[config.mk]
export PLATFORM = ihp-sg13g2
export DESIGN_NAME = config_load_sequencer
export DESIGN_NICKNAME = d
export VERILOG_FILES = /design/src/rtl/config_load_sequencer.sv
export SDC_FILE = /design/constraint.sdc
export NUM_CORES = 1
export LEC_CHECK = 0
export ABC_AREA = 1
export BUFFER_PORTS_ARGS = -buffer_cell sg13g2_buf_2
export CORE_UTILIZATION = 24
export CTS_CLUSTER_DIAMETER = 30
export DETAILED_ROUTE_END_ITERATION = 8
export HOLD_SLACK_MARGIN = 0.1
export RECOVER_POWER = 25
export SETUP_SLACK_MARGIN = 0.15
export SLEW_MARGIN = 20
export SYNTH_ARGS = -nofsm -noshare
export SYNTH_HDL_FRONTEND = slang
export SYNTH_SLANG_ARGS = --single-unit
[constraint.sdc]
create_clock -name Clk -period 1.5 [get_ports Clk]
set_input_delay 0.15 -clock Clk [delete_from_list [all_inputs] [get_ports Clk]]
set_output_delay 0.15 -clock Clk [all_outputs]
set_load 0.005 [all_outputs]
[src/rtl/config_load_sequencer.sv]
// config_load_sequencer: turns one load request into chip reset, register select, start pulse,
// done wait with timeout/retry and an optional second pass. SEQ_LOAD_STATUS_COUNTER_EN adds LoadStatusCount.
module config_load_sequencer #(
  parameter int unsigned TIMEOUT_CYCLES     = 200000,
  parameter int unsigned MAX_RETRY          = 2,
  parameter int unsigned RESET_PULSE_CYCLES = 16,
  parameter int unsigned SETTLE_CYCLES      = 8
) (
  input  logic        Clk,
  input  logic        Reset,
  input  logic        LoadRequest,
  input  logic [1:0]  LoadMode,
  input  logic        ChipResetEnable,
  input  logic        Abort,
  input  logic        ParameterLoadDone,
  output logic        MicrorocReset,
  output logic        SlowControlOrReadScopeSelect,
  output logic        ParameterLoadStart,
  output logic        Busy,
  output logic        LoadDone,
  output logic        LoadError,
  output logic [1:0]  RetryCount,
  output logic [15:0] LoadStatusCount
);
  localparam int unsigned TW  = $clog2(TIMEOUT_CYCLES) + 1;
  localparam int unsigned RPW = $clog2(RESET_PULSE_CYCLES) + 1;
  localparam int unsigned SW  = $clog2(SETTLE_CYCLES) + 1;
  localparam int unsigned RW  = $clog2(MAX_RETRY + 1) + 2;

  typedef enum logic [3:0] {
    S_IDLE, S_CHIP_RESET, S_SELECT, S_SETTLE, S_START,
    S_WAIT_DONE, S_NEXT, S_FINISH, S_ERROR
  } state_t;

  state_t         r_state, w_next;
  logic           r_sync1, r_sync2, r_sync3, r_done_edge;
  logic [1:0]     r_mode;
  logic           r_pass;
  logic           r_error;
  logic [RW-1:0]  r_retry;
  logic [RPW-1:0] r_rst_cnt;
  logic [SW-1:0]  r_set_cnt;
  logic [TW-1:0]  r_to_cnt;
  logic           w_timeout;
  logic           w_can_retry;
  logic           w_pass_sel;

  // Two-flop synchroniser; the registered edge lands 3 Clk cycles after the source rises.
  always_ff @(posedge Clk) begin
    if (Reset) begin
      r_sync1     <= 1'b0;
      r_sync2     <= 1'b0;
      r_sync3     <= 1'b0;
      r_done_edge <= 1'b0;
    end else begin
      r_sync1     <= ParameterLoadDone;
      r_sync2     <= r_sync1;
      r_sync3     <= r_sync2;
      r_done_edge <= r_sync2 & ~r_sync3;
    end
  end

  assign w_timeout   = (r_state == S_WAIT_DONE) && (r_to_cnt <= TW'(1));
  assign w_can_retry = r_retry < RW'(MAX_RETRY);

  always_comb begin
    w_next = r_state;
    case (r_state)
      S_IDLE:       if (LoadRequest) w_next = ChipResetEnable ? S_CHIP_RESET : S_SELECT;
      S_CHIP_RESET: if (r_rst_cnt == '0) w_next = S_SELECT;
      S_SELECT:     w_next = S_SETTLE;
      S_SETTLE:     if (r_set_cnt == '0) w_next = S_START;
      S_START:      w_next = S_WAIT_DONE;
      S_WAIT_DONE: begin
        if (r_done_edge)    w_next = S_NEXT;
        else if (w_timeout) w_next = w_can_retry ? S_START : S_ERROR;
      end
      S_NEXT:       w_next = (r_mode == 2'b10 && !r_pass) ? S_SELECT : S_FINISH;
      S_FINISH:     w_next = S_IDLE;
      S_ERROR:      w_next = S_IDLE;
      default:      w_next = S_IDLE;
    endcase
    if (Abort) w_next = S_IDLE;
  end

  always_ff @(posedge Clk) begin
    if (Reset) begin
      r_state   <= S_IDLE;
      r_mode    <= '0;
      r_pass    <= 1'b0;
      r_error   <= 1'b0;
      r_retry   <= '0;
      r_rst_cnt <= '0;
      r_set_cnt <= '0;
      r_to_cnt  <= '0;
    end else begin
      r_state <= w_next;
      if (!Abort) begin
        case (r_state)
          S_IDLE: if (LoadRequest) begin
            r_mode    <= (LoadMode == 2'b11) ? 2'b00 : LoadMode;
            r_error   <= 1'b0;
            r_retry   <= '0;
            r_pass    <= 1'b0;
            r_rst_cnt <= RPW'(RESET_PULSE_CYCLES - 1);
          end
          S_CHIP_RESET: if (r_rst_cnt != '0) r_rst_cnt <= r_rst_cnt - RPW'(1);
          S_SELECT:     r_set_cnt <= SW'(SETTLE_CYCLES - 1);
          S_SETTLE:     if (r_set_cnt != '0) r_set_cnt <= r_set_cnt - SW'(1);
          S_START:      r_to_cnt <= TW'(TIMEOUT_CYCLES);
          S_WAIT_DONE: begin
            if (r_to_cnt != '0) r_to_cnt <= r_to_cnt - TW'(1);
            if (!r_done_edge && w_timeout) begin
              if (w_can_retry) r_retry <= r_retry + RW'(1);
              else             r_error <= 1'b1;
            end
          end
          S_NEXT: if (r_mode == 2'b10 && !r_pass) begin
            r_pass  <= 1'b1;
            r_retry <= '0;
          end
          default: ;
        endcase
      end
    end
  end

  // Select holds its pass value from SELECT through NEXT and rests at slow control otherwise.
  always_comb begin
    w_pass_sel = r_pass ? 1'b0 : (r_mode != 2'b01);
    case (r_state)
      S_SELECT, S_SETTLE, S_START, S_WAIT_DONE, S_NEXT: SlowControlOrReadScopeSelect = w_pass_sel;
      default: SlowControlOrReadScopeSelect = 1'b1;
    endcase
  end

  assign MicrorocReset      = (r_state == S_CHIP_RESET);
  assign ParameterLoadStart = (r_state == S_START);
  assign Busy               = (r_state != S_IDLE);
  assign LoadDone           = (r_state == S_FINISH);
  assign LoadError          = r_error;
  assign RetryCount         = (r_retry > RW'(3)) ? 2'd3 : r_retry[1:0];

`ifdef SEQ_LOAD_STATUS_COUNTER_EN
  logic [15:0] r_status_cnt;
  always_ff @(posedge Clk) begin
    if (Reset) r_status_cnt <= '0;
    else if (LoadDone && r_status_cnt != '1) r_status_cnt <= r_status_cnt + 16'd1;
  end
  assign LoadStatusCount = r_status_cnt;
`else
  assign LoadStatusCount = '0;
`endif

endmodule

==> results of run 1 <==
==> cells by family after synthesis <==
logic type	count (synthesis)	synth area share
compound gates	56	0.1144
flops	44	0.4769
xor+xnor	2	0.006423
simple gates	163	0.2987
other cells	2	0.003212
buf+inv	70	0.1004
==> flip-flops by register name, summed over array words and instances (netlist names) <==
register,flops
r_set_cnt,4
r_mode,2
LoadError,1
r_sync1,1
r_pass,1
r_to_cnt,19
r_retry,4
r_sync2,1
r_sync3,1
r_rst_cnt,5
r_state,4
r_done_edge,1
==> layout make-up <==
type / instances / area, um2 / share of cell area
tie cells: 60 / 435.5 / 0.08125
clock buffers: 9 / 130.6 / 0.02437
clock inverters: 4 / 21.77 / 0.004062
multi-input cells: 221 / 1961 / 0.3659
inverters: 48 / 272.2 / 0.05078
repair buffers: 43 / 377.4 / 0.07041
flip-flops and latches: 44 / 2161 / 0.4032
==> worst max-delay path: stages, from the launching register on <==
cell and delay [ps]:
dfrbpq_2 210, inv_1 30, nor2_1 130, inv_1 120
nor3_2 130, nand2_2 120, buf_1 110, nor2b_1 140
nand2_1 100, nand2_1 50, a21oi_1 50
==> final timing paths <==
kind | from | to
max reg2reg | r_state[2] | r_to_cnt[10]
min reg2reg | r_sync3 | r_done_edge
min | LoadMode[0] | r_mode[1]
max | r_state[2] | r_to_cnt[10]
==> placed cells by master, fill, tap and decap left out <==
| master | Yosys | layout |
|---|---|---|
| a21o_1 | 2 | 2 |
| a21oi_1 | 30 | 30 |
| a22oi_1 | 1 | 1 |
| and2_1 | 1 | 1 |
| and3_1 | 3 | 3 |
| buf_1 | 20 | 25 |
| buf_2 | 0 | 13 |
| buf_4 | 1 | 11 |
| dfrbpq_1 | 44 | 41 |
| dfrbpq_2 | 0 | 3 |
| dlygate4sd3_1 | 0 | 3 |
| inv_1 | 45 | 48 |
| inv_2 | 2 | 3 |
| inv_4 | 1 | 1 |
| nand2_1 | 49 | 47 |
| nand2_2 | 4 | 6 |
| nand2b_1 | 5 | 5 |
| nand3_1 | 15 | 15 |
| nand4_1 | 3 | 3 |
| nor2_1 | 46 | 42 |
| nor2_2 | 4 | 8 |
| nor2b_1 | 10 | 10 |
| nor3_1 | 18 | 12 |
| nor3_2 | 1 | 7 |
| nor4_1 | 3 | 3 |
| o21ai_1 | 23 | 23 |
| or2_1 | 1 | 1 |
| tiehi | 1 | 44 |
| tielo | 1 | 16 |
| xnor2_1 | 1 | 1 |
| xor2_1 | 1 | 1 |
==> power groups by stage <==
stage / logic (mW) / clock network (mW) / registers (mW)
2_1_floorplan: 0.125 / 0 / 1.65
3_3_place_gp: 0.159 / 0 / 1.66
3_5_place_dp: 0.161 / 0 / 1.66
4_1_cts: 0.168 / 0.518 / 1.64
5_1_grt: 0.206 / 0.560 / 1.64
6_report: 0.179 / 0.494 / 1.64
==> what timing repair did <==
item | CTS | global route
pin swaps | 2 | 12
gates resized for setup | 1 | 19
setup buffers | 2 | 14
hold buffers | 3 | 0
endpoints found under the hold margin | 2 | 0
setup endpoints to repair | 8 | 34
==> per-layer routing <==
layer   up-vias  share of wire  routed length, um
Metal5        -              0                  0
Metal4        0          0.051                400
Metal3       66           0.43               3429
Metal2      998           0.52               4083
Metal1     1217              -                  -
==> through the flow <==
stage	instance area (um2)	power [mW]
6_report	5360	2.312
5_1_grt	5360	2.403
4_1_cts	5178	2.323
3_5_place_dp	4959	1.819
3_3_place_gp	4959	1.817
2_1_floorplan	4941	1.780
==> results.md, run 1 <==
- Post-synthesis cell count: 337
- Core Box Area: 18100 um2
- Drt total wl: roughly 8000 um
- Int Pwr: approximately 1.9 mW
- Final setup viols: 0
- Slew HR: 0.9195
- Filler cells: 1249
- Area growth from synthesis to layout: 18.59%
- Diode count: 0
- DRT Pass-1 Iters: 5
- DRC: 0
- TAP cells: 0
- Number of distinct library cells after synthesis: 29
- Pwr Density: 431.3 nW/um2
- Most numerous cell in the Yosys netlist: nand2_1
- F_max: 757.3 MHz
- WS Path Type: reg2reg
- Sequential-to-total area share from yosys stat: 0.4769
- Final Hold Fails: 0
- Area share of the largest cell type after synthesis: 0.4769
- Starting Density: 0.2497
- Post-DR wirelength/cell: between 15 and 20 um
- GP Congestion: 0.4574
- Reg clk slew, reported paths: about 50 ps
- Critical path fanouts, max: 5
- Share of cells above drive strength 1: 0.1212
- Cells after DPL: 397
- Worst EP required: 1610 ps
- Hold WS: ~130 ps
- 1st-iter DRT viols: 137
- Pin count of the biggest net entering global routing: 9
- Max cap viols: 0
- CTS HTree Levels: 3
- FP Rows: 35
- Ranking of synthesized cells by area: dfrbpq_1, nand2_1, nor2_1
- Metal3 global-route usage: 0.05958
- Worst hold path depth: 4
- Status: finished, final reports clean
- GR Layer Usage Metal4: 0.001534
- Final Non-Filler Cells: 429
- Die height: between 150 and 200 um
- Final Critical Period: 1320 ps
- Fin nets: 435
- Crit end category: flop
- Element type at the critical path start: flop
- Avg Inst Size Synth: 13.41 um2
- Switching Share: 0.1691
- RSZ-0062 raised after global routing: true
- Num Clock Sinks: 44
- DIE AREA: just under 30000 um2
- Worst skew pair latency: 230 ps
- Worst Tran Pin Value: 201.7 ps
- Clock root cell: buf_4
- Routed Antenna Nets: 0
- Worst min path class: in2reg
- Pre-CTS WS: ~140 ps
- PortBufs: 15
- Biggest area consumer among synthesized cells: dfrbpq_1
- Final Max Tran Viols: 0
- FF-to-FF setup slack: 180 ps
- Main synth FF type: dfrbpq_1
- Final period util: 0.8803
- Combinational share of power: 0.077
- Die Wd: 172.2 um
- Worst Skew: 5.656 ps
- Synthesized area: about 4500 um2
- LEAKAGE: just over 800 nW
- Clock power share: 0.214
- Setup ws final: 179.6 ps
- CTS tree: done
- Initial antenna violation count: 0
- Clock buffer depth: 2
- Vias/cell: around 5.3
- Cts bufs inserted: 9
- Sw Pwr: between 0.3 and 0.4 mW
- Via count: 2281
- HPWL Detailed: about 6200 um
- Post-synth top cells: nand2_1, nor2_1, inv_1
- Vias in the first global route: 2212
- Arr. time, crit path: 1430 ps
- FF-to-FF path depth: 10
- Yosys warning total: 1
- GR Util Metal2: 0.08604
- GRT Total Usage: 0.03610
- Part of the power in registers: 0.709
- Final core occ: 0.2961
- IO Pins: 32
- GRT busiest layer: Metal2
- Setup TNS: 0 ps
- Max-fanout violation count: 0
- Grt ovf: 0
- First-pass GRT wire length: 12260 um
- Yosys reg bits: 44
- Maximum ir drop on the vdd rail: around 2.4 mV
Power figures use the tool's default switching activity.
==> run 2, diff against run 1 <==
==> constraint.sdc (replaced) <==
create_clock -name Clk -period 1.7 [get_ports Clk]
set_input_delay 0.17 -clock Clk [delete_from_list [all_inputs] [get_ports Clk]]
set_output_delay 0.17 -clock Clk [all_outputs]
set_load 0.005 [all_outputs]
==> run 2 against run 1 <==
Worst setup slack improved by 57 ps. Die area is the same. Clock skew fell by 0.87 ps. Total power fell by 12%. Sequential share of layout area grew 1.5 points. First-iteration DRC count is 3.6% lower. Critical path type unchanged. Largest power group unchanged.
==> results.md, run 2 (synthesis results as in run 1) <==
- Status: finished, final reports clean
- Grt ovf: 0
- Final Hold Fails: 0
- Max cap viols: 0
- Final setup viols: 0
- Die Wd: 172.2 um
- DRT Pass-1 Iters: 4
- DRC: 0
- Area growth from synthesis to layout: 14.17%
- GP Congestion: 0.4482
- Final Critical Period: ~1500 ps
- CTS tree: done
- Pin count of the biggest net entering global routing: 9
- F_max: slightly below 700 MHz
- Worst Tran Pin Value: 277.0 ps
- Final period util: 0.8609
- LEAKAGE: 816.1 nW
- Routed wl Metal3: 3369 um
- Starting Density: 0.2497
- 1st-iter DRT viols: 132
- Slew HR: 0.8895
- Clock root cell: buf_4
- RSZ-0062 raised after global routing: true
- Vias in the first global route: 2169
- Critical path fanouts, max: 7
- Element type at the critical path start: flop
- Hold path start: LoadMode[1]
- Final core occ: 0.2851
- Worst skew pair latency: approximately 230 ps
- Wire length on Metal4: 123 um
- CTS HTree Levels: 3
- Routed Antenna Nets: 0
- First-pass GRT wire length: 12200 um
- Core Box Area: 18100 um2
- Clock buffer depth: 2
- Max-fanout violation count: 0
- Die height: 172.2 um
- Reg2reg start: r_state[2]
- Top Registers: r_to_cnt x19, r_rst_cnt x5
- FP Rows: 35
- Setup TNS: 0 ps
- DIE AREA: 29660 um2
- Worst Setup SP: r_state[2]
- Vias/cell: 5.159
- Worst min path class: in2reg
- Most frequent cells in the layout: nand2_1, inv_1, nor2_1
- Fin nets: 422
- Biggest register: r_to_cnt
- Largest register FFs: 19
- Share of cells above drive strength 1: 0.07212
- Worst EP required: 1810 ps
- Worst Skew: roughly 4.8 ps
- PortBufs: 15
- Via count: 2146
- Final Max Tran Viols: 0
- WS Path Type: reg2reg
- Maximum ir drop on the vdd rail: 1.411 mV
- Post-DR wirelength/cell: 18.30 um
- Reg clk slew, reported paths: 50 ps
- GRT Total Usage: 0.03556
- Drt total wl: roughly 7600 um
- Cts bufs inserted: 9
- Arr. time, crit path: roughly 1600 ps
- TAP cells: 0
- Initial antenna violation count: 0
- HPWL Detailed: 6040 um
- Wire length on Metal2: between 4000 and 5000 um
- Hold WS: 139.3 ps
- Pwr Density: 392.5 nW/um2
- Num Clock Sinks: 44
- Crit end category: flop
- Diode count: 0
- IO Pins: 32
- Commonest non-fill, non-tap cell in the layout: nand2_1
## run 2: path summary, 6_finish.rpt
kind / to / slack (ps) / cells after the start
worst max-delay path: r_to_cnt[10] / 240 / 10
worst min-delay path: r_mode[1] / 140 / 3
worst max register to register: r_to_cnt[10] / 240 / 10
worst min register to register: r_done_edge / 240 / 1
## run 2: per-stage QoR
| step | instance area, um2 | setup WS, ps | cells | total power, mW |
|---|---|---|---|---|
| after CTS | 5113 | 253.3 | 409 | 2.041 |
| after detailed placement | 4944 | 296.0 | 395 | 1.606 |
| after global placement | 4944 | 308.7 | 395 | 1.602 |
| final | 5160 | 236.5 | 416 | 2.026 |
| after floorplan | 4941 | 554.8 | 395 | 1.571 |
| after global routing | 5160 | 112.8 | 416 | 2.107 |
## run 2: timing repair
item | CTS | global route
endpoints found under the hold margin | 1 | 1
setup buffers | 0 | 6
hold buffers | 1 | 1
endpoints found under the setup margin | 0 | 5
resized for setup | 0 | 0
## run 2: critical path, stage by stage (launching register included)
cell	delay [ps]
dfrbpq_1	220
inv_1	60
nor2_2	70
inv_1	60
nor3_1	230
nand2_2	200
buf_1	120
nor2b_1	150
nand2_1	120
nand2_1	50
a21oi_1	50
## run 2: per-layer routing
layer | vias to the layer above | GRT usage | part of all wire
Metal3 | 26 | 0.05970 | 0.44
Metal5 | - | 0 | 0
Metal4 | 0 | 0 | 0.016
Metal1 | 1193 | - | -
Metal2 | 927 | 0.08497 | 0.54
## run 2: final cells by class
cell class	count	area [um2]
tie cells	60	435.5
clock inverters	4	21.77
multi-input cells	221	1892
repair buffers	30	254.0
clock buffers	9	130.6
fillers	1275	12940
inverters	48	270.3
flip-flops and latches	44	2156
## run 2: power breakdown
| part | total [mW] | switching [mW] | internal, mW |
|---|---|---|---|
| combinational | 0.148 | 0.0951 | 0.0524 |
| clock | 0.433 | 0.231 | 0.202 |
| sequential | 1.44 | 0.0118 | 1.43 |
==> run 3, diff against run 2 <==
==> constraint.sdc (replaced) <==
create_clock -name Clk -period 1.7 [get_ports Clk]
set_input_delay 0.34 -clock Clk [delete_from_list [all_inputs] [get_ports Clk]]
set_output_delay 0.34 -clock Clk [all_outputs]
set_load 0.005 [all_outputs]
==> run 3 against run 2 <==
Count of clock-buffer cells in the layout did not move. Cell area is 1.3% lower. Critical path type unchanged. Critical path depth unchanged. Total power hardly changed. Largest power group unchanged. Critical endpoint is now r_to_cnt[5]. Wire length shrank 3.6%. Register-to-register slack improved by 30 ps.
==> results.md, run 3 (synthesis results as in run 1) <==
- DRT Pass-1 Iters: 4
- Wire length on Metal2: between 3000 and 4000 um
- Part of the power in registers: 0.712
- Num Clock Sinks: 44
- WS Path Type: reg2reg
- Initial antenna violation count: 0
- Clock root cell: buf_4
- Drt total wl: around 7300 um
- CP cell instances: inv_1 > nor2_1 > inv_1 > nor3_1 > nand2_2 > buf_1 > nor2_1 > nand2_1 > nand2_1 > a21oi_1
- Switching Share: 0.1694
- Worst min path class: reg2reg
- CTS tree: done
- HPWL Detailed: 5850 um
- DIE AREA: 29660 um2
- Worst skew pair latency: 230 ps
- Clock buffer depth: 2
- Final Critical Period: 1431 ps
- Worst hold path depth: 1
- Worst path max stage delay: 210 ps
- Final setup viols: 0
- Biggest register: r_to_cnt
- Clock power share: 0.216
- Sw Pwr: approximately 0.34 mW
- RSZ-0062 raised after global routing: false
- Fin area: 5093 um2
- Worst Skew: 8.292 ps
- Element type at the critical path start: flop
- Setup TNS: 0 ps
- TAP cells: 0
- Pwr Density: around 400 nW/um2
- Final Hold Fails: 0
- Slew HR: 0.8877
- Critical path fanouts, max: 8
- CP max-delay cell: dfrbpq_1
- Final core occ: 0.2814
- Commonest non-fill, non-tap cell in the layout: inv_1
- FP Rows: 35
- Routed Antenna Nets: 0
- Starting Density: 0.2497
- DRC: 0
- Cells after DPL: 395
- GP Congestion: 0.4522
- Filler cells: about 1300
- Vias/cell: about 5.2
- F_max: about 700 MHz
- Share of cells above drive strength 1: 0.07579
- Diode count: 0
- Final Non-Filler Cells: 409
- Maximum ir drop on the vdd rail: 2.658 mV
- Routed wl Metal3: 3452 um
- First-pass GRT wire length: 11930 um
- Int Pwr: 1.683 mW
- Pin count of the biggest net entering global routing: 9
- Combinational share of power: 0.071
- Via count: 2110
- 1st-iter DRT viols: between 90 and 100
- Placed inst area: 4944 um2
- Grt ovf: 0
- Arr. time, crit path: 1540 ps
- Final Max Tran Viols: 0
- Wire length on Metal4: 112 um
- Post-DR wirelength/cell: 17.94 um
- GRT Total Usage: 0.03512
- Area growth from synthesis to layout: 12.69%
- Worst Tran Pin Value: 281.5 ps
- IO Pins: 32
- Max-fanout violation count: 0
- Cts bufs inserted: 9
- Die height: about 170 um
- Reg clk slew, reported paths: 40 ps
- Max cap viols: 0
- Worst EP required: 1810 ps
- Crit end category: flop
- Status: finished, final reports clean
- Core Box Area: 18100 um2
- PortBufs: 15
- Most frequent cells in the layout: inv_1, nor2_1, nand2_1
- Final period util: 0.8415
- FF-to-FF path depth: 10
- Vias in the first global route: 2159
- Die Wd: 172.2 um
- Fin nets: approximately 420
- Top Registers: r_to_cnt x19, r_rst_cnt x5
- Largest register FFs: 19
- CTS HTree Levels: 3
- LEAKAGE: 818.8 nW
-- run 3: repair_timing --
item                       CTS  global route
hold buffers                 0             0
setup endpoints to repair    0             6
setup buffers                0             1
gates resized for setup      0             1
-- run 3: metrics by stage --
stage / worst slack (ps) / total power [mW] / hold slack (ps)
after global placement: 308.9 / 1.602 / 231.6
final: 269.4 / 2.027 / 242.3
after detailed placement: 278.8 / 1.605 / 235.7
after floorplan: 554.8 / 1.571 / 221.5
after CTS: 266.1 / 2.049 / 245.8
after global routing: 124.4 / 2.115 / 236.1
-- run 3: power by group through the flow --
stage / logic (mW) / registers [mW] / clock network, mW
after detailed placement: 0.142 / 1.46 / 0
after floorplan: 0.110 / 1.46 / 0
after global routing: 0.166 / 1.44 / 0.505
after CTS: 0.143 / 1.44 / 0.463
after global placement: 0.140 / 1.46 / 0
final: 0.144 / 1.44 / 0.439
-- run 3: cell type report --
class,count,area (um2),share of cell area
clock buffers,9,130.6,0.02565
inverters,48,270.3,0.05308
clock inverters,4,21.77,0.004275
flip-flops and latches,44,2156,0.4232
repair buffers,23,186.9,0.03669
tie cells,60,435.5,0.08550
multi-input cells,221,1892,0.3716
-- run 3: worst max-delay path, delay by kind of cell (launching register included) --
family	cells	cell delay, ps
AOI/OAI and AO/OA	1	50
buffers and inverters	3	290
DFF	1	210
and+or+nand+nor	6	770
-- run 3: final timing paths --
path | startpoint | to | slack, ps
max | r_state[2] | r_to_cnt[5] | 270
min | r_sync3 | r_done_edge | 240
max reg2reg | r_state[2] | r_to_cnt[5] | 270
min reg2reg | r_sync3 | r_done_edge | 240
-- run 3: per-layer routing --
| metal | up-vias | GRT usage | part of all wire |
|---|---|---|---|
| Metal1 | 1178 | - | - |
| Metal2 | 913 | 0.08175 | 0.51 |
| Metal3 | 19 | 0.06065 | 0.47 |
| Metal5 | - | 0 | 0 |
| Metal4 | 0 | 0 | 0.015 |
